The PDK used here is IHP SG13G2 with a modified .lib file: the timing, capacitance and power values were changed, while the .lef, .gds and wire RC files are unchanged. All results below are for the modified .lib, and differ from what the original PDK gives.

<file path="src/rtl/pmem_scheduler_pkg.sv">
// Shared types for the physical-memory scheduler: FSM state encoding and
// the write-back buffer entry layout.
package types;

    localparam int LINE_W = 256;
    localparam int TAG_W  = 27;

    typedef enum logic [2:0] {
        IDLE,
        LOCAL_RESP,
        IREAD,
        DREAD,
        DRAIN
    } pmem_sched_state_t;

    typedef struct packed {
        logic [TAG_W-1:0]  tag;
        logic [LINE_W-1:0] data;
    } wb_entry_t;

    // Line-aligned byte address for a buffer tag.
    function automatic logic [31:0] line_addr(input logic [TAG_W-1:0] tag);
        return {tag, 5'b0};
    endfunction

endpackage

</file>
<file path="src/rtl/pmem_scheduler_wb_fifo.sv">
// Dcache write-back buffer: a small circular FIFO of whole cache lines.
// It exposes the oldest entry for draining and a parallel tag lookup that
// returns the youngest matching entry so reads see the latest buffered write.
module wb_fifo
    import types::*;
#(
    parameter int DEPTH = 2
) (
    input  logic              clk,
    input  logic              rst,
    input  logic              i_enq,
    input  wb_entry_t         i_enq_entry,
    input  logic              i_deq,
    input  logic [TAG_W-1:0]  i_lookup_tag,
    output logic              o_full,
    output logic              o_empty,
    output wb_entry_t         o_oldest,
    output logic              o_hit,
    output logic [LINE_W-1:0] o_hit_data
);

    localparam int PTR_W = (DEPTH > 1) ? $clog2(DEPTH) : 1;
    localparam int CNT_W = $clog2(DEPTH + 1);

    wb_entry_t        r_mem [DEPTH];
    logic [PTR_W-1:0] r_wr_ptr;
    logic [PTR_W-1:0] r_rd_ptr;
    logic [CNT_W-1:0] r_count;

    // Pointer advance with wrap at DEPTH (DEPTH need not be a power of two).
    function automatic logic [PTR_W-1:0] ptr_inc(input logic [PTR_W-1:0] p);
        if (int'(p) == DEPTH - 1) begin
            return '0;
        end
        return p + 1'b1;
    endfunction

    // Pointer and occupancy bookkeeping; the scheduler never enqueues and
    // dequeues in the same cycle, so the two are mutually exclusive here.
    always_ff @(posedge clk) begin
        if (rst) begin
            r_wr_ptr <= '0;
            r_rd_ptr <= '0;
            r_count  <= '0;
        end else if (i_enq) begin
            r_wr_ptr <= ptr_inc(r_wr_ptr);
            r_count  <= r_count + 1'b1;
        end else if (i_deq) begin
            r_rd_ptr <= ptr_inc(r_rd_ptr);
            r_count  <= r_count - 1'b1;
        end
    end

    // Line storage; contents are only meaningful while counted as valid.
    always_ff @(posedge clk) begin
        if (i_enq) begin
            r_mem[r_wr_ptr] <= i_enq_entry;
        end
    end

    // Scan valid entries oldest-to-youngest so the last match (youngest) wins.
    always_comb begin
        o_hit      = 1'b0;
        o_hit_data = '0;
        for (int k = 0; k < DEPTH; k++) begin
            if ((k < int'(r_count)) &&
                (r_mem[PTR_W'((int'(r_rd_ptr) + k) % DEPTH)].tag == i_lookup_tag)) begin
                o_hit      = 1'b1;
                o_hit_data = r_mem[PTR_W'((int'(r_rd_ptr) + k) % DEPTH)].data;
            end
        end
    end

    assign o_full   = (r_count == CNT_W'(DEPTH));
    assign o_empty  = (r_count == '0);
    assign o_oldest = r_mem[r_rd_ptr];

endmodule

</file>
<file path="src/rtl/pmem_scheduler.sv">
// Arbitrates icache and dcache line traffic onto a single cacheline adaptor.
// Dcache writes are absorbed into a write-back buffer and acknowledged
// locally; reads that hit the buffer are served from it without going
// downstream; buffered lines drain in FIFO order when nothing else is pending.
module pmem_scheduler
    import types::*;
#(
    parameter int WB_DEPTH = 2
) (
    input  logic         clk,
    input  logic         rst,
    input  logic [31:0]  ipmem_address,
    input  logic         ipmem_read,
    output logic [255:0] ipmem_rdata,
    output logic         ipmem_resp,
    input  logic [31:0]  dpmem_address,
    input  logic         dpmem_read,
    input  logic         dpmem_write,
    input  logic [255:0] dpmem_wdata,
    output logic [255:0] dpmem_rdata,
    output logic         dpmem_resp,
    output logic [31:0]  address_i,
    output logic         read_i,
    output logic         write_i,
    output logic [255:0] line_i,
    input  logic [255:0] line_o,
    input  logic         resp_o
);

    pmem_sched_state_t r_state;
    pmem_sched_state_t w_next;

    logic [TAG_W-1:0]  r_tag;
    logic [LINE_W-1:0] r_lr_data;
    logic              r_lr_dside;
    logic              r_lr_read;
    logic [LINE_W-1:0] r_irdata;
    logic [LINE_W-1:0] r_drdata;

    logic              w_load;
    logic [TAG_W-1:0]  w_ld_tag;
    logic              w_ld_dside;
    logic              w_ld_read;

    logic              w_enq;
    logic              w_deq;
    logic              w_full;
    logic              w_empty;
    logic              w_hit;
    logic [LINE_W-1:0] w_hit_data;
    logic [TAG_W-1:0]  w_lookup_tag;
    wb_entry_t         w_enq_entry;
    wb_entry_t         w_oldest;

    logic              w_iresp;
    logic              w_dresp;
    logic [LINE_W-1:0] w_irdata;
    logic [LINE_W-1:0] w_drdata;

    // A dcache read takes precedence, so look up its tag whenever it is asserted.
    assign w_lookup_tag = dpmem_read ? dpmem_address[31:5] : ipmem_address[31:5];
    assign w_enq_entry  = '{tag: dpmem_address[31:5], data: dpmem_wdata};

    wb_fifo #(
        .DEPTH(WB_DEPTH)
    ) u_wb_fifo (
        .clk         (clk),
        .rst         (rst),
        .i_enq       (w_enq),
        .i_enq_entry (w_enq_entry),
        .i_deq       (w_deq),
        .i_lookup_tag(w_lookup_tag),
        .o_full      (w_full),
        .o_empty     (w_empty),
        .o_oldest    (w_oldest),
        .o_hit       (w_hit),
        .o_hit_data  (w_hit_data)
    );

    // FSM state register.
    always_ff @(posedge clk) begin
        if (rst) begin
            r_state <= IDLE;
        end else begin
            r_state <= w_next;
        end
    end

    // Next-state, buffer control and downstream/requester outputs.
    always_comb begin
        w_next     = r_state;
        w_enq      = 1'b0;
        w_deq      = 1'b0;
        w_load     = 1'b0;
        w_ld_tag   = '0;
        w_ld_dside = 1'b0;
        w_ld_read  = 1'b0;
        address_i  = '0;
        read_i     = 1'b0;
        write_i    = 1'b0;
        line_i     = '0;
        w_iresp    = 1'b0;
        w_dresp    = 1'b0;
        w_irdata   = r_irdata;
        w_drdata   = r_drdata;
        case (r_state)
            IDLE: begin
                if (dpmem_write) begin
                    if (!w_full) begin
                        w_enq      = 1'b1;
                        w_load     = 1'b1;
                        w_ld_dside = 1'b1;
                        w_next     = LOCAL_RESP;
                    end else begin
                        // Write stays pending at the requester until a slot frees.
                        w_next = DRAIN;
                    end
                end else if (dpmem_read) begin
                    w_load     = 1'b1;
                    w_ld_tag   = dpmem_address[31:5];
                    w_ld_dside = 1'b1;
                    w_ld_read  = 1'b1;
                    w_next     = w_hit ? LOCAL_RESP : DREAD;
                end else if (ipmem_read) begin
                    w_load    = 1'b1;
                    w_ld_tag  = ipmem_address[31:5];
                    w_ld_read = 1'b1;
                    w_next    = w_hit ? LOCAL_RESP : IREAD;
                end else if (!w_empty) begin
                    w_next = DRAIN;
                end
            end
            LOCAL_RESP: begin
                if (r_lr_dside) begin
                    w_dresp = 1'b1;
                    if (r_lr_read) begin
                        w_drdata = r_lr_data;
                    end
                end else begin
                    w_iresp  = 1'b1;
                    w_irdata = r_lr_data;
                end
                w_next = IDLE;
            end
            IREAD: begin
                address_i = line_addr(r_tag);
                read_i    = 1'b1;
                if (resp_o) begin
                    w_iresp  = 1'b1;
                    w_irdata = line_o;
                    w_next   = IDLE;
                end
            end
            DREAD: begin
                address_i = line_addr(r_tag);
                read_i    = 1'b1;
                if (resp_o) begin
                    w_dresp  = 1'b1;
                    w_drdata = line_o;
                    w_next   = IDLE;
                end
            end
            DRAIN: begin
                address_i = line_addr(w_oldest.tag);
                write_i   = 1'b1;
                line_i    = w_oldest.data;
                if (resp_o) begin
                    w_deq  = 1'b1;
                    w_next = IDLE;
                end
            end
            default: begin
                w_next = IDLE;
            end
        endcase
    end

    // Capture request context when leaving IDLE; hit data is snapshotted so
    // the local response is independent of later buffer activity.
    always_ff @(posedge clk) begin
        if (w_load) begin
            r_tag      <= w_ld_tag;
            r_lr_data  <= w_hit_data;
            r_lr_dside <= w_ld_dside;
            r_lr_read  <= w_ld_read;
        end
    end

    // Read-data holding registers: rdata only changes in a response cycle.
    always_ff @(posedge clk) begin
        if (rst) begin
            r_irdata <= '0;
            r_drdata <= '0;
        end else begin
            r_irdata <= w_irdata;
            r_drdata <= w_drdata;
        end
    end

    assign ipmem_resp  = w_iresp;
    assign dpmem_resp  = w_dresp;
    assign ipmem_rdata = w_irdata;
    assign dpmem_rdata = w_drdata;

endmodule

</file>
<file path="config.mk">
export PLATFORM = ihp-sg13g2
export DESIGN_NAME = pmem_scheduler
export DESIGN_NICKNAME = d
export VERILOG_FILES = /design/src/rtl/pmem_scheduler_pkg.sv /design/src/rtl/pmem_scheduler_wb_fifo.sv /design/src/rtl/pmem_scheduler.sv
export SDC_FILE = /design/constraint.sdc
export NUM_CORES = 2
export LEC_CHECK = 0
export BUFFER_PORTS_ARGS = -buffer_cell sg13g2_buf_2
export CORE_MARGIN = 20
export CORE_UTILIZATION = 40
export CTS_BUF_LIST = sg13g2_buf_4 sg13g2_buf_8
export DETAILED_ROUTE_END_ITERATION = 7
export LIB_FILES = /design/modified/sg13g2_stdcell_typ_1p20V_25C.lib
export MAX_ROUTING_LAYER = Metal4
export PLACE_DENSITY = 0.71
export SETUP_SLACK_MARGIN = 0.4
export SLEW_MARGIN = 20
export SYNTH_ARGS = -nofsm -noshare
export SYNTH_HDL_FRONTEND = slang
export SYNTH_SLANG_ARGS = --single-unit
</file>
<file path="constraint.sdc">
create_clock -name clk -period 3.5 [get_ports clk]
set_clock_uncertainty 0.2 [all_clocks]
set_input_delay 0.7 -clock clk [delete_from_list [all_inputs] [get_ports clk]]
set_output_delay 0.7 -clock clk [all_outputs]
set_load 0.03 [all_outputs]
</file>
<file path="ihp-sg13g2_excerpts/config.mk">
# Excerpt of ihp-sg13g2/config.mk
# The design's config.mk overrides what is set with ?=.
export DONT_USE_CELLS += \
sg13g2_lgcp_1 \
sg13g2_sighold \
sg13g2_slgcp_1 \
sg13g2_dfrbp_2
export IO_PLACER_V ?= Metal2
export IO_PLACER_H ?= Metal3
export MIN_ROUTING_LAYER    ?= Metal2
export MAX_ROUTING_LAYER    ?= Metal5
</file>
<file path="ihp-sg13g2_excerpts/tech.lef">
# Excerpt of ihp-sg13g2/lef/sg13g2_tech.lef
LAYER Metal1
  TYPE ROUTING ;
  DIRECTION HORIZONTAL ;
  PITCH 0.42 ;
  WIDTH 0.16 ;
END Metal1
LAYER Metal2
  TYPE ROUTING ;
  DIRECTION VERTICAL ;
  PITCH 0.48 ;
  WIDTH 0.20 ;
END Metal2
LAYER Metal3
  TYPE ROUTING ;
  DIRECTION HORIZONTAL ;
  PITCH 0.42 ;
  WIDTH 0.20 ;
END Metal3
LAYER Metal4
  TYPE ROUTING ;
  DIRECTION VERTICAL ;
  PITCH 0.48 ;
  WIDTH 0.20 ;
END Metal4
LAYER Metal5
  TYPE ROUTING ;
  DIRECTION HORIZONTAL ;
  PITCH 0.42 ;
  WIDTH 0.20 ;
END Metal5
# Excerpt of ihp-sg13g2/lef/sg13g2_stdcell.lef
SITE CoreSite
  CLASS CORE ;
  SIZE 0.48 BY 3.78 ;
END CoreSite
</file>
<file path="ihp-sg13g2_excerpts/setRC.tcl">
# Excerpt of ihp-sg13g2/setRC.tcl
# kohm/um and pF/um, for estimates until the routed wires are extracted.
set_layer_rc -layer Metal2 -resistance 2.53519E-03 -capacitance 1.69121E-04
set_layer_rc -layer Metal3 -resistance 1.54329E-03 -capacitance 1.82832E-04
set_layer_rc -layer Metal4 -resistance 6.31424E-04 -capacitance 1.66454E-04
set_layer_rc -layer Metal5 -resistance 6.84051E-04 -capacitance 8.57431E-05
set_wire_rc -signal -resistance 2.07259E-03 -capacitance 1.73072E-04
set_wire_rc -clock -resistance 2.48603E-03 -capacitance 1.44812E-04
</file>
<file path="ihp-sg13g2_excerpts/modified/cells.lib">
/* modified .lib (not the original values) */
/* Excerpt of the modified library that the flow read. Cells: for some kinds of gate, the type with
   the most instances after synthesis. It also covers part of the worst setup path after synthesis.
   Some of that path's arcs have their delay table, with only the index points near the path's slews
   and loads. The other tables are samples, cut to their first index points. Other cells, attributes
   and tables are omitted. */
/* /design/modified/sg13g2_stdcell_typ_1p20V_25C.lib (modified) */
library (sg13g2_stdcell_typ_1p20V_25C) {
  delay_model : table_lookup;
  capacitive_load_unit (1,pf);
  leakage_power_unit : "1pW";
  time_unit : "1ns";
  voltage_unit : "1V";
  nom_voltage : 1.2;
  power_lut_template (POWER_7x7ds1) {
    variable_1 : input_transition_time;
    variable_2 : total_output_net_capacitance;
  }
  lu_table_template (TIMING_DELAY_7x7ds1) {
    variable_1 : input_net_transition;
    variable_2 : total_output_net_capacitance;
  }
  power_lut_template (passive_POWER_7x1ds1) {
    variable_1 : input_transition_time;
  }
  cell (sg13g2_a22oi_1) {
    area : 10.8486;
    cell_leakage_power : 69.4325;
    pin (Y) {
      direction : "output";
      function : "!((A1*A2)+(B1*B2))";
      timing () {
        related_pin : "A1";
        timing_sense : negative_unate;
        timing_type : combinational;
        cell_rise (TIMING_DELAY_7x7ds1) {
          index_1 ("0.0186, 0.0966, 0.174");
          index_2 ("0.001, 0.0234, 0.039");
          values ( \
            "0.05029, 0.172562, 0.256439", \
            "0.076286, 0.203536, 0.287761", \
            "0.091745, 0.229318, 0.314296" \
          );
        }
      }
    }
    pin (A1) {
      direction : "input";
      capacitance : 0.00273118;
      rise_capacitance : 0.0027109;
      fall_capacitance : 0.00275145;
    }
    pin (A2) {
      direction : "input";
      capacitance : 0.00272421;
      rise_capacitance : 0.00276941;
      fall_capacitance : 0.00267901;
    }
    pin (B1) {
      direction : "input";
      capacitance : 0.00267333;
      rise_capacitance : 0.00279404;
      fall_capacitance : 0.00255262;
    }
    pin (B2) {
      direction : "input";
      capacitance : 0.00265354;
      rise_capacitance : 0.00270934;
      fall_capacitance : 0.00259776;
    }
  }
  cell (sg13g2_and4_1) {
    area : 14.5152;
    cell_leakage_power : 112.413;
    pin (X) {
      direction : "output";
      function : "(A*B*C*D)";
      timing () {
        related_pin : "A";
        timing_sense : positive_unate;
        timing_type : combinational;
        cell_rise (TIMING_DELAY_7x7ds1) {
          index_1 ("0.0186, 0.0966");
          index_2 ("0.001, 0.0234, 0.039");
          values ( \
            "0.0648563, 0.11209, 0.138064", \
            "0.0820002, 0.129625, 0.155553" \
          );
        }
      }
    }
    pin (A) {
      direction : "input";
      capacitance : 0.00175363;
      rise_capacitance : 0.00174374;
      fall_capacitance : 0.00176352;
    }
    pin (B) {
      direction : "input";
      capacitance : 0.00184688;
      rise_capacitance : 0.00187239;
      fall_capacitance : 0.00182137;
    }
    pin (C) {
      direction : "input";
      capacitance : 0.00184348;
      rise_capacitance : 0.00187588;
      fall_capacitance : 0.00181108;
    }
    pin (D) {
      direction : "input";
      capacitance : 0.00184937;
      rise_capacitance : 0.00188875;
      fall_capacitance : 0.00180998;
    }
  }
  cell (sg13g2_buf_1) {
    area : 7.2576;
    cell_leakage_power : 63.9839;
    pin (X) {
      direction : "output";
      function : "A";
      timing () {
        related_pin : "A";
        timing_sense : positive_unate;
        timing_type : combinational;
        cell_rise (TIMING_DELAY_7x7ds1) {
          index_1 ("0.0186, 0.0966");
          index_2 ("0.001, 0.0234, 0.039");
          values ( \
            "0.0323056, 0.0749548, 0.103279", \
            "0.0539333, 0.0969982, 0.125369" \
          );
        }
        cell_fall (TIMING_DELAY_7x7ds1) {
          index_1 ("0.0186, 0.0966");
          index_2 ("0.001, 0.0234, 0.039, 0.0648");
          values ( \
            "0.0342539, 0.0701292, 0.0928031, 0.130109", \
            "0.0555628, 0.0923884, 0.115105, 0.152441" \
          );
        }
      }
    }
    pin (A) {
      direction : "input";
      capacitance : 0.00196915;
      rise_capacitance : 0.00199468;
      fall_capacitance : 0.00194362;
    }
  }
  cell (sg13g2_buf_2) {
    area : 9.072;
    pin (X) {
      direction : "output";
      function : "A";
      timing () {
        related_pin : "A";
        timing_sense : positive_unate;
        timing_type : combinational;
        cell_fall (TIMING_DELAY_7x7ds1) {
          index_1 ("0.0186, 0.0966");
          index_2 ("0.001, 0.0468, 0.078");
          values ( \
            "0.039681, 0.0796692, 0.102509", \
            "0.0632637, 0.104097, 0.126992" \
          );
        }
      }
    }
    pin (A) {
      direction : "input";
      capacitance : 0.00227876;
      rise_capacitance : 0.00231681;
      fall_capacitance : 0.0022407;
    }
  }
  cell (sg13g2_dfrbpq_1) {
    area : 48.9888;
    cell_leakage_power : 224.627;
    pin (Q) {
      direction : "output";
      function : "IQ";
      timing () {
        related_pin : "CLK";
        timing_sense : non_unate;
        timing_type : rising_edge;
        cell_rise (TIMING_DELAY_7x7ds1) {
          index_1 ("0.0186, 0.0966");
          index_2 ("0.001, 0.0234, 0.039");
          values ( \
            "0.148496, 0.210478, 0.251628", \
            "0.184189, 0.246717, 0.287977" \
          );
        }
      }
    }
    pin (CLK) {
      direction : "input";
      capacitance : 0.00221574;
      rise_capacitance : 0.00237548;
      fall_capacitance : 0.00202938;
      internal_power () {
        rise_power (passive_POWER_7x1ds1) {
          index_1 ("0.0186, 0.0966");
          values ( \
            "0.0122619, 0.0118332" \
          );
        }
      }
    }
    pin (D) {
      direction : "input";
      capacitance : 0.0011357;
      rise_capacitance : 0.00112762;
      fall_capacitance : 0.00114378;
    }
    pin (RESET_B) {
      direction : "input";
      capacitance : 0.00406933;
      rise_capacitance : 0.00407727;
      fall_capacitance : 0.0040627;
    }
    ff (IQ,IQN) {
      clear : "RESET_B'";
      clocked_on : "CLK";
      next_state : "D";
    }
  }
  cell (sg13g2_inv_1) {
    area : 5.4432;
    cell_leakage_power : 45.3623;
    pin (Y) {
      direction : "output";
      function : "!(A)";
      timing () {
        related_pin : "A";
        timing_sense : negative_unate;
        timing_type : combinational;
        cell_rise (TIMING_DELAY_7x7ds1) {
          index_1 ("0.0186, 0.0966");
          index_2 ("0.001, 0.0234, 0.039");
          values ( \
            "0.0135727, 0.056032, 0.0845704", \
            "0.02629, 0.0840701, 0.113746" \
          );
        }
      }
    }
    pin (A) {
      direction : "input";
      capacitance : 0.00235131;
      rise_capacitance : 0.00239374;
      fall_capacitance : 0.00230888;
    }
  }
  cell (sg13g2_mux2_1) {
    area : 18.144;
    cell_leakage_power : 105.926;
    pin (X) {
      direction : "output";
      function : "(!S*A0)+(S*A1)";
      timing () {
        related_pin : "A0";
        timing_sense : positive_unate;
        timing_type : combinational;
        cell_rise (TIMING_DELAY_7x7ds1) {
          index_1 ("0.0186, 0.0966");
          index_2 ("0.001, 0.0234");
          values ( \
            "0.0513233, 0.0972002", \
            "0.0743939, 0.120487" \
          );
        }
      }
      internal_power () {
        related_pin : "S";
        rise_power (POWER_7x7ds1) {
          index_1 ("0.0186, 0.0966");
          index_2 ("0.001, 0.0234");
          values ( \
            "0.0109829, 0.0114434", \
            "0.0108724, 0.0113095" \
          );
        }
      }
    }
    pin (A0) {
      direction : "input";
      capacitance : 0.00241908;
      rise_capacitance : 0.00245602;
      fall_capacitance : 0.00238213;
    }
    pin (A1) {
      direction : "input";
      capacitance : 0.00250961;
      rise_capacitance : 0.0025464;
      fall_capacitance : 0.00247282;
    }
    pin (S) {
      direction : "input";
      capacitance : 0.00439377;
      rise_capacitance : 0.00443403;
      fall_capacitance : 0.00435351;
    }
  }
  cell (sg13g2_nand2_1) {
    area : 7.2576;
    cell_leakage_power : 27.6235;
    pin (Y) {
      direction : "output";
      function : "!(A*B)";
      timing () {
        related_pin : "B";
        timing_sense : negative_unate;
        timing_type : combinational;
        cell_rise (TIMING_DELAY_7x7ds1) {
          index_1 ("0.0186, 0.0966");
          index_2 ("0.001, 0.0234");
          values ( \
            "0.0161523, 0.0550446", \
            "0.0318643, 0.0814185" \
          );
        }
        cell_fall (TIMING_DELAY_7x7ds1) {
          index_1 ("0.0186, 0.0966");
          index_2 ("0.001, 0.0234, 0.039");
          values ( \
            "0.0213871, 0.0781867, 0.117034", \
            "0.0364136, 0.100687, 0.140012" \
          );
        }
      }
      internal_power () {
        related_pin : "B";
        rise_power (POWER_7x7ds1) {
          index_1 ("0.0186, 0.0966");
          index_2 ("0.001, 0.0234");
          values ( \
            "0.00205242, 0.00220766", \
            "0.00189191, 0.00206443" \
          );
        }
      }
    }
    pin (A) {
      direction : "input";
      capacitance : 0.00323224;
      rise_capacitance : 0.00327896;
      fall_capacitance : 0.00318553;
    }
    pin (B) {
      direction : "input";
      capacitance : 0.00333549;
      rise_capacitance : 0.00346755;
      fall_capacitance : 0.00320342;
    }
  }
  cell (sg13g2_nor2_1) {
    area : 7.2576;
    pin (Y) {
      direction : "output";
      function : "!(A+B)";
      timing () {
        related_pin : "B";
        timing_sense : negative_unate;
        timing_type : combinational;
        cell_fall (TIMING_DELAY_7x7ds1) {
          index_1 ("0.0186, 0.0966");
          index_2 ("0.001, 0.0234");
          values ( \
            "0.0199642, 0.0671039", \
            "0.0393088, 0.109001" \
          );
        }
      }
    }
    pin (A) {
      direction : "input";
      capacitance : 0.00349678;
      rise_capacitance : 0.00346401;
      fall_capacitance : 0.00352956;
    }
    pin (B) {
      direction : "input";
      capacitance : 0.00335692;
      rise_capacitance : 0.00344169;
      fall_capacitance : 0.00327214;
    }
  }
  cell (sg13g2_nor3_1) {
    area : 9.072;
    pin (Y) {
      direction : "output";
      function : "!(A+B+C)";
      timing () {
        related_pin : "C";
        timing_sense : negative_unate;
        timing_type : combinational;
        cell_rise (TIMING_DELAY_7x7ds1) {
          index_1 ("0.0186, 0.0966");
          index_2 ("0.001, 0.0234");
          values ( \
            "0.0500227, 0.232872", \
            "0.0727345, 0.259641" \
          );
        }
      }
    }
    pin (A) {
      direction : "input";
      capacitance : 0.00346263;
      rise_capacitance : 0.00341565;
      fall_capacitance : 0.00350959;
    }
    pin (B) {
      direction : "input";
      capacitance : 0.0034756;
      rise_capacitance : 0.00346455;
      fall_capacitance : 0.00348666;
    }
    pin (C) {
      direction : "input";
      capacitance : 0.00333357;
      rise_capacitance : 0.00342261;
      fall_capacitance : 0.00324454;
    }
  }
  cell (sg13g2_nor4_1) {
    area : 10.8864;
    cell_leakage_power : 67.838;
    pin (Y) {
      direction : "output";
      function : "!(A+B+C+D)";
    }
    pin (A) {
      direction : "input";
      capacitance : 0.00343476;
      rise_capacitance : 0.00339526;
      fall_capacitance : 0.00347425;
    }
    pin (B) {
      direction : "input";
      capacitance : 0.00345345;
      rise_capacitance : 0.00344295;
      fall_capacitance : 0.00346394;
    }
    pin (C) {
      direction : "input";
      capacitance : 0.00341818;
      rise_capacitance : 0.0034341;
      fall_capacitance : 0.00340225;
    }
    pin (D) {
      direction : "input";
      capacitance : 0.00325748;
      rise_capacitance : 0.00336313;
      fall_capacitance : 0.00315184;
    }
  }
  cell (sg13g2_o21ai_1) {
    area : 9.072;
    cell_leakage_power : 62.0536;
    pin (Y) {
      direction : "output";
      function : "!((A1+A2)*B1)";
      timing () {
        related_pin : "A1";
        timing_sense : negative_unate;
        timing_type : combinational;
        cell_rise (TIMING_DELAY_7x7ds1) {
          index_1 ("0.0186, 0.0966");
          index_2 ("0.001, 0.0234");
          values ( \
            "0.062831, 0.210209", \
            "0.0896274, 0.24067" \
          );
        }
      }
    }
    pin (A1) {
      direction : "input";
      capacitance : 0.00320297;
      rise_capacitance : 0.00329097;
      fall_capacitance : 0.00311497;
    }
    pin (A2) {
      direction : "input";
      capacitance : 0.00317357;
      rise_capacitance : 0.00335116;
      fall_capacitance : 0.00299598;
    }
    pin (B1) {
      direction : "input";
      capacitance : 0.00304915;
      rise_capacitance : 0.00313464;
      fall_capacitance : 0.00296366;
    }
  }
  cell (sg13g2_or2_1) {
    area : 9.072;
    cell_leakage_power : 60.8944;
    pin (X) {
      direction : "output";
      function : "(A+B)";
      timing () {
        related_pin : "A";
        timing_sense : positive_unate;
        timing_type : combinational;
        cell_rise (TIMING_DELAY_7x7ds1) {
          index_1 ("0.0186, 0.0966");
          index_2 ("0.001, 0.0234, 0.039");
          values ( \
            "0.032129, 0.0697344, 0.0944912", \
            "0.0533123, 0.091216, 0.116003" \
          );
        }
      }
    }
    pin (A) {
      direction : "input";
      capacitance : 0.00185156;
      rise_capacitance : 0.00184448;
      fall_capacitance : 0.00185864;
    }
    pin (B) {
      direction : "input";
      capacitance : 0.00172284;
      rise_capacitance : 0.00176172;
      fall_capacitance : 0.00168395;
    }
  }
  cell (sg13g2_tiehi) {
    area : 7.2576;
    cell_leakage_power : 21.4845;
    pin (L_HI) {
      direction : "output";
      function : "1";
    }
  }
  cell (sg13g2_xnor2_1) {
    area : 14.5152;
    cell_leakage_power : 75.9591;
    pin (Y) {
      direction : "output";
      function : "!(A^B)";
      timing () {
        related_pin : "A";
        timing_sense : non_unate;
        timing_type : combinational;
        cell_rise (TIMING_DELAY_7x7ds1) {
          index_1 ("0.0186, 0.0966, 0.174");
          index_2 ("0.001, 0.0234");
          values ( \
            "0.0440608, 0.150996", \
            "0.0663696, 0.177052", \
            "0.0802282, 0.199557" \
          );
        }
      }
    }
    pin (A) {
      direction : "input";
      capacitance : 0.00522826;
      rise_capacitance : 0.00525913;
      fall_capacitance : 0.0051974;
    }
    pin (B) {
      direction : "input";
      capacitance : 0.00473213;
      rise_capacitance : 0.00475194;
      fall_capacitance : 0.00471232;
    }
  }
}
</file>
(results with the modified .lib)
Word-level counts from Yosys, hierarchy flattened
Memories as Yosys holds them, arrays and structs flattened. A register that Yosys moved wholly into a read port is not among the register bits.
Index checks and enable logic that the tools add are counted.
Widths: inputs -> output; s select.
{"block": "totals", "reg_bits": 804, "ramBits": 566, "out_inout_bits": 804, "mem_count": 1}
{"block": "classes", "addsub": 5, "order_cmp": 2, "eq_ne": 9, "muxes": 61, "n_bitwise": 2, "reduce_logical": 10}
{"name": "u_wb_fifo.r_mem", "depth": 2, "word_bits": 283, "rd": 3, "rd_ports_with_merged_regs": 2, "wr": 1, "line_no": "pmem_scheduler_wb_fifo.sv:25", "rtl": "wb_entry_t r_mem [DEPTH];"}
{"operator": "$mux 256", "count": 8}
{"operator": "$pmux 256 s2", "count": 2}
{"operator": "$mux 27", "count": 3}
{"operator": "$pmux 32 s2", "count": 1}
{"operator": "$eq 27x27->1", "count": 2}
{"operator": "$mux 1", "count": 34}
{"operator": "$mux 3", "count": 6}
{"operator": "$mux 2", "count": 4}
{"operator": "$eq 3x2->1 const B", "count": 2}
{"operator": "$pmux 3 s2", "count": 1}
{"operator": "$ne 5x5->1 const B", "count": 1}
{"operator": "$lt 1x2->1 const A", "count": 2}
{"operator": "$pmux 1 s2", "count": 2}
{"operator": "$reduce_and 2->1", "count": 2}
{"operator": "$reduce_or 2->1", "count": 2}
{"operator": "$add 1x1->1 const B", "count": 3}
{"operator": "$eq 3x1->1 const B", "count": 1}
{"operator": "$eq 3x3->1 const B", "count": 1}
{"operator": "$logic_not 3->1", "count": 1}
{"operator": "$reduce_or 3->1", "count": 1}
{"operator": "$add 2x1->2 const B", "count": 1}
{"operator": "$eq 2x2->1 const B", "count": 1}
{"operator": "$logic_and 1x1->1", "count": 2}
{"operator": "$logic_not 2->1", "count": 1}
{"operator": "other kinds (4)", "count": 5}

Longest topological paths before layout
{"block": "depth", "ltp_word": 10, "mapped_depth": 14, "mapped_depth_nobuf": 7}

Hierarchy
A second synthesis with hierarchy kept.
{"block": "hier_totals", "cells_unflattened": 6156, "hier_area_um2": 127271.8}
{"module": "pmem_scheduler", "instances": 1, "cells_each": 3932, "area_each_um2": 74353.6, "seq_area_each_um2": 39191.0}
{"module": "wb_fifo", "instances": 1, "cells_each": 2224, "area_each_um2": 52918.2, "seq_area_each_um2": 27972.6}

Worst setup path after synthesis
OpenSTA, ideal clock, no wires.
{"block": "synth_path", "path_type": "input -> output", "start": "input port resp_o", "end": "output port ipmem_rdata[216]", "arrival_ns": 1.283, "required_time_ns": 2.600, "slack_ns": 1.317, "stages": 10, "cell_sequence": "buf_1 > nand2_1 > nor3_1 > buf_1 > nor2_1 > buf_1 > buf_2 > buf_1 > nand2_1 > nand2_1"}
{"block": "synth_between", "elab_chain_len": 2}
{"element": "from (decl)", "line_no": "pmem_scheduler.sv:27", "rtl": "input logic resp_o"}
{"element": "$mux 256", "line_no": "pmem_scheduler.sv:148", "rtl": "if (resp_o) begin"}
{"element": "$pmux 256 s2", "line_no": "pmem_scheduler.sv:106", "rtl": "case (r_state)"}
{"element": "to (decl)", "line_no": "pmem_scheduler.sv:14", "rtl": "output logic [255:0] ipmem_rdata,"}
Every way passes these cells.

Worst setup path after layout
{"block": "layout_path", "start": "input port resp_o", "end": "output port ipmem_rdata[52]"}
The elaborated chain is that of the path after synthesis.

The excerpt's cells in the synthesized netlist
{"cell_type": "nand2_1", "count": 1545, "area_um2": 11213.0}
{"cell_type": "dfrbpq_1", "count": 1371, "area_um2": 67163.6}
{"cell_type": "a22oi_1", "count": 823, "area_um2": 8928.4}
{"cell_type": "mux2_1", "count": 641, "area_um2": 11630.3}
{"cell_type": "buf_1", "count": 425, "area_um2": 3084.5}
{"cell_type": "inv_1", "count": 316, "area_um2": 1720.1}
{"cell_type": "o21ai_1", "count": 259, "area_um2": 2349.6}
{"cell_type": "and4_1", "count": 256, "area_um2": 3715.9}
{"cell_type": "nor4_1", "count": 230, "area_um2": 2503.9}
{"cell_type": "nor3_1", "count": 111, "area_um2": 1007.0}
{"cell_type": "buf_2", "count": 107, "area_um2": 970.7}
{"cell_type": "xnor2_1", "count": 56, "area_um2": 812.9}
{"cell_type": "nor2_1", "count": 12, "area_um2": 87.1}
{"cell_type": "or2_1", "count": 5, "area_um2": 45.4}
{"cell_type": "tiehi", "count": 1, "area_um2": 7.3}
{"cell_type": "other types (17)", "count": 1486, "area_um2": 19147.4}
{"cell_type": "total", "count": 7644, "area_um2": 134386.9}

Slew, load and delay along the worst setup path after synthesis
OpenSTA, ideal clock, no wires.
{"block": "synth_launch", "path_type": "input -> output", "port_arrival_ns": 0.7000}
{"cell_type": "buf_1", "arc": "A -> X", "edges": "rise -> rise", "in_slew_ns": 0.0000, "fanout": 5, "output_load_pF": 0.0143, "cell_delay_ns": 0.0524, "t_out_ns": 0.7524}
{"cell_type": "nand2_1", "arc": "B -> Y", "edges": "rise -> fall", "in_slew_ns": 0.0437, "fanout": 3, "output_load_pF": 0.0092, "cell_delay_ns": 0.0479, "t_out_ns": 0.8003}
{"cell_type": "nor3_1", "arc": "C -> Y", "edges": "fall -> rise", "in_slew_ns": 0.0411, "fanout": 1, "output_load_pF": 0.0020, "cell_delay_ns": 0.0648, "t_out_ns": 0.8650}
{"cell_type": "buf_1", "arc": "A -> X", "edges": "rise -> rise", "in_slew_ns": 0.0625, "fanout": 4, "output_load_pF": 0.0094, "cell_delay_ns": 0.0606, "t_out_ns": 0.9256}
{"cell_type": "nor2_1", "arc": "B -> Y", "edges": "rise -> fall", "in_slew_ns": 0.0322, "fanout": 1, "output_load_pF": 0.0019, "cell_delay_ns": 0.0255, "t_out_ns": 0.9511}
{"cell_type": "buf_1", "arc": "A -> X", "edges": "fall -> fall", "in_slew_ns": 0.0211, "fanout": 4, "output_load_pF": 0.0081, "cell_delay_ns": 0.0463, "t_out_ns": 0.9974}
{"cell_type": "buf_2", "arc": "A -> X", "edges": "fall -> fall", "in_slew_ns": 0.0228, "fanout": 10, "output_load_pF": 0.0270, "cell_delay_ns": 0.0637, "t_out_ns": 1.0611}
{"cell_type": "buf_1", "arc": "A -> X", "edges": "fall -> fall", "in_slew_ns": 0.0347, "fanout": 10, "output_load_pF": 0.0320, "cell_delay_ns": 0.0873, "t_out_ns": 1.1484}
{"cell_type": "nand2_1", "arc": "B -> Y", "edges": "fall -> rise", "in_slew_ns": 0.0686, "fanout": 2, "output_load_pF": 0.0062, "cell_delay_ns": 0.0368, "t_out_ns": 1.1852}
{"cell_type": "nand2_1", "arc": "B -> Y", "edges": "rise -> fall", "in_slew_ns": 0.0291, "fanout": 1, "output_load_pF": 0.0300, "cell_delay_ns": 0.0977, "t_out_ns": 1.2829}
{"block": "synth_capture", "arrival_ns": 1.2829, "required_time_ns": 2.6000, "slack_ns": 1.3171}

(results with the modified .lib)
==> metrics.txt <==
count of cell instances traversed by the critical path=11; Setup crit end kind=output pin; per-cell routed wire length=37.5 um; dpl ws=~0.48 ns; destination of the critical timing path=ipmem_rdata[52]; area occupied by multi-input gates=0.0554 mm^2; maximum number of buffers from clock root to sink=4; Yosys warning total=1; min Tclk post-route=a little under 3 ns; total clock sinks=1371; Final period util=around 83%; placed wire-length estimate after detailed placement=roughly 350000 um; CTS buffer count=224; max cap viols=0; Final Wtd Congestion=between 0.8 and 0.9; total grt overflow=0; violation count after the first detailed-route iteration=5230; complex-gate fraction of the synthesized area=13.6%; remaining routing DRC violations=0; capture instance of the worst register-to-register path=r_lr_data[2]$_DFFE_PP_; via/cell ratio=around 6.3; launch point of the worst reg-to-reg path=u_wb_fifo.r_rd_ptr$_SDFFE_PP0P_; final hold violations=0; critical path data required time=approximately 2.6 ns; WS Path Type=in -> out; leak pwr=4530 nW; dominant cell type by count on the critical path=sg13g2_buf_1; number of max-fanout violations in the final report=1; fin worst setup slack=about 0.60 ns; clock latency of the later-clocked register in the worst-skew pair=0.31 ns; final number of setup-violating endpoints=0; routed wire length=411000 um; worst min-delay path category=reg -> reg; clock transition at the register clock pins on the worst setup and hold paths after CTS=0.02 ns; initial core utilization=40.4%; Final Max Tran Viols=0; first-pass GRT wire length=578000 um; worst voltage drop across the vdd grid=between 0.01 and 0.015 V; simple-gate area share of the yosys netlist=roughly 18%; FF+latch area=0.0672 mm^2; register-to-register path setup slack=roughly 1.0 ns; fraction of synthesized cell area in xor and xnor cells=0.616%; # nets final=11500; global routing usage summed across all routing layers=between 10% and 20%; overall power consumption=48.3 mW; ports placed on the boundary=1386; port buffer count=roughly 1400; R2R cell count=12; CTS tree=built; die extent in y=620 um; RSZ-0062 raised after global routing=no; biggest cell delay along the critical path=between 0.2 and 0.3 ns; maximum number of pins on one net before global-route repair=17; die extent in x=620 um; main combinational cell family by area after synthesis=simple AND/OR/NAND/NOR gates; failing checks=max-fanout violations; power density relative to cell area=301 mW/mm^2; status=complete, but fails checks; tap cell instance count=0; Distinct cells, synth=32; post-route setup TNS=0 ns; crit path launch type=input pin; fraction of final layout cells with drive strength greater than 1=about 17%; layout overhead on the synthesized area=19.4%; portion of the post-synthesis area used by sequential elements=50.0%; Yosys reg bits=1371; Post CTS Setup Buffer Count=0; most common library cell in the layout ignoring fill and taps=sg13g2_nand2_1; number of global-route vias before repair=68500; worst path bufs/invs=7; CTS Root Cell=sg13g2_buf_8; maximum level of the CTS H-tree=5; launch point of the worst path=resp_o; Max transition margin=78.6%; cells along the critical path=buf_2 -> nand2_1 -> nor3_1 -> buf_1 -> buf_1 -> buf_1 -> buf_1 -> buf_1 -> a22oi_1 -> nand2_1 -> buf_2; synthesized instance count=7644; Largest delay share family, worst path=buffers and inverters; commonest cells after routing, fill and taps aside=sg13g2_nand2_1 (1545), sg13g2_buf_2 (1420), sg13g2_dfrbpq_1 (1371), sg13g2_tiehi (1371), sg13g2_buf_1 (1016); die outline area=0.384 mm^2; data arrival at the endpoint of the critical path=2.00 ns; hold buffers post-CTS=0; Slowest cell on crit path=sg13g2_nor3_1; antenna violations before repair=29; floorplan core area=0.333 mm^2; post-synthesis instance area=approximately 0.13 mm^2; actual transition at the worst max-transition pin=0.536 ns; average footprint of a synthesized cell=17.6 um^2; flip-flop cell with the highest count after synthesis=sg13g2_dfrbpq_1; cells resized by post-CTS repair=0; CP Max Fanout=8; overall via count from detail_route=69600; ANT nets after route=0; top achievable clock speed=345 MHz; number of filler cells placed in the layout=19400; multiplexer share of the synthesized area=between 8 and 9%; Std-Cell Rows=152; count of TritonRoute iterations in the first routing pass=5
==> worst min-delay path by stage <==
stage	start	to	slack, ns	cells after the start
floorplan	r_lr_data[179]$_DFFE_PP_	r_lr_data[179]$_DFFE_PP_	0.04	2
global placement	r_lr_data[111]$_DFFE_PP_	r_lr_data[111]$_DFFE_PP_	0.05	2
detailed placement	r_irdata[211]$_SDFF_PP0_	r_irdata[211]$_SDFF_PP0_	0.05	2
CTS	r_drdata[93]$_SDFF_PP0_	r_drdata[93]$_SDFF_PP0_	0.06	2
global route	r_irdata[204]$_SDFF_PP0_	r_irdata[204]$_SDFF_PP0_	0.07	2
finish	r_drdata[167]$_SDFF_PP0_	r_drdata[167]$_SDFF_PP0_	0.06	2
==> cells in the mapped netlist (111+ instances only) <==
| cell | instances | area share, % |
|---|---|---|
| sg13g2_and4_1 | 256 | 2.8 |
| sg13g2_a21oi_1 | 772 | 5.2 |
| sg13g2_nor4_1 | 230 | 1.9 |
| sg13g2_buf_1 | 425 | 2.3 |
| sg13g2_o21ai_1 | 259 | 1.7 |
| sg13g2_dfrbpq_1 | 1371 | 50 |
| sg13g2_inv_1 | 316 | 1.3 |
| sg13g2_nor3_1 | 111 | 0.75 |
| sg13g2_mux2_1 | 641 | 8.7 |
| sg13g2_a22oi_1 | 823 | 6.6 |
| sg13g2_nor3_2 | 154 | 1.9 |
| sg13g2_buf_8 | 120 | 2.1 |
| sg13g2_nand2b_1 | 260 | 1.8 |
| sg13g2_nand2_1 | 1545 | 8.3 |
==> power by group <==
| group | total, mW | switching (mW) | internal, mW |
|---|---|---|---|
| sequential | 30.0 | 1.59 | 28.4 |
| clock | 9.44 | 3.78 | 5.65 |
| combinational | 8.80 | 4.35 | 4.45 |
==> per-layer routing <==
layer | wire [um] | track usage (%) | up-vias
Metal3 | 195000 | 22.6 | 3055
Metal4 | 24300 | 0.780 | 0
Metal2 | 192000 | 30.0 | 33200
Metal5 | 0 | - | -
Metal1 | - | - | 33400
==> cell families (layout without fill, tap and decap cells) <==
group,after synthesis,after routing
flops,1371,1371
xor+xnor,57,57
mux,647,647
simple gates,2633,2633
other cells,2,1399
compound gates,1857,1857
buf+inv,1077,3007
==> per-stage QoR <==
step | instance area (um^2) | utilization [%] | hold WS [ns] | cells
6_report | 160000 | 48.2 | 0.0567 | 11000
5_1_grt | 160000 | 48.2 | 0.0681 | 11000
4_1_cts | 160000 | 48.2 | 0.0586 | 10900
3_5_place_dp | 155000 | 46.4 | 0.0532 | 10700
3_3_place_gp | 155000 | 46.4 | 0.0491 | 10700
2_1_floorplan | 144000 | - | 0.0406 | 9018
==> layout make-up <==
class	instances	share of cell area (%)
inverters	316	1.07
tie cells	1376	6.22
clock buffers	243	3.57
flip-flops and latches	1371	41.9
diodes	23	0.0780
multi-input cells	5194	34.5
clock inverters	12	0.0464
repair buffers	2436	12.6
==> sequential cells by signal (all words and copies together), names as in the netlist, named ones only <==
signal,count
r_drdata,256
r_irdata,256
r_lr_data,256
r_lr_dside,1
r_lr_read,1
r_state,3
r_tag,27
u_wb_fifo.r_count,2
u_wb_fifo.r_mem,566
u_wb_fifo.r_rd_ptr,1
u_wb_fifo.r_wr_ptr,1
==> tightest hold or removal path: stages (launching register included) <==
cell and delay [ns]:
sg13g2_dfrbpq_1 0.15, sg13g2_nand2_1 0.03, sg13g2_a21oi_1 0.04
(Power assumes the default switching activity.)
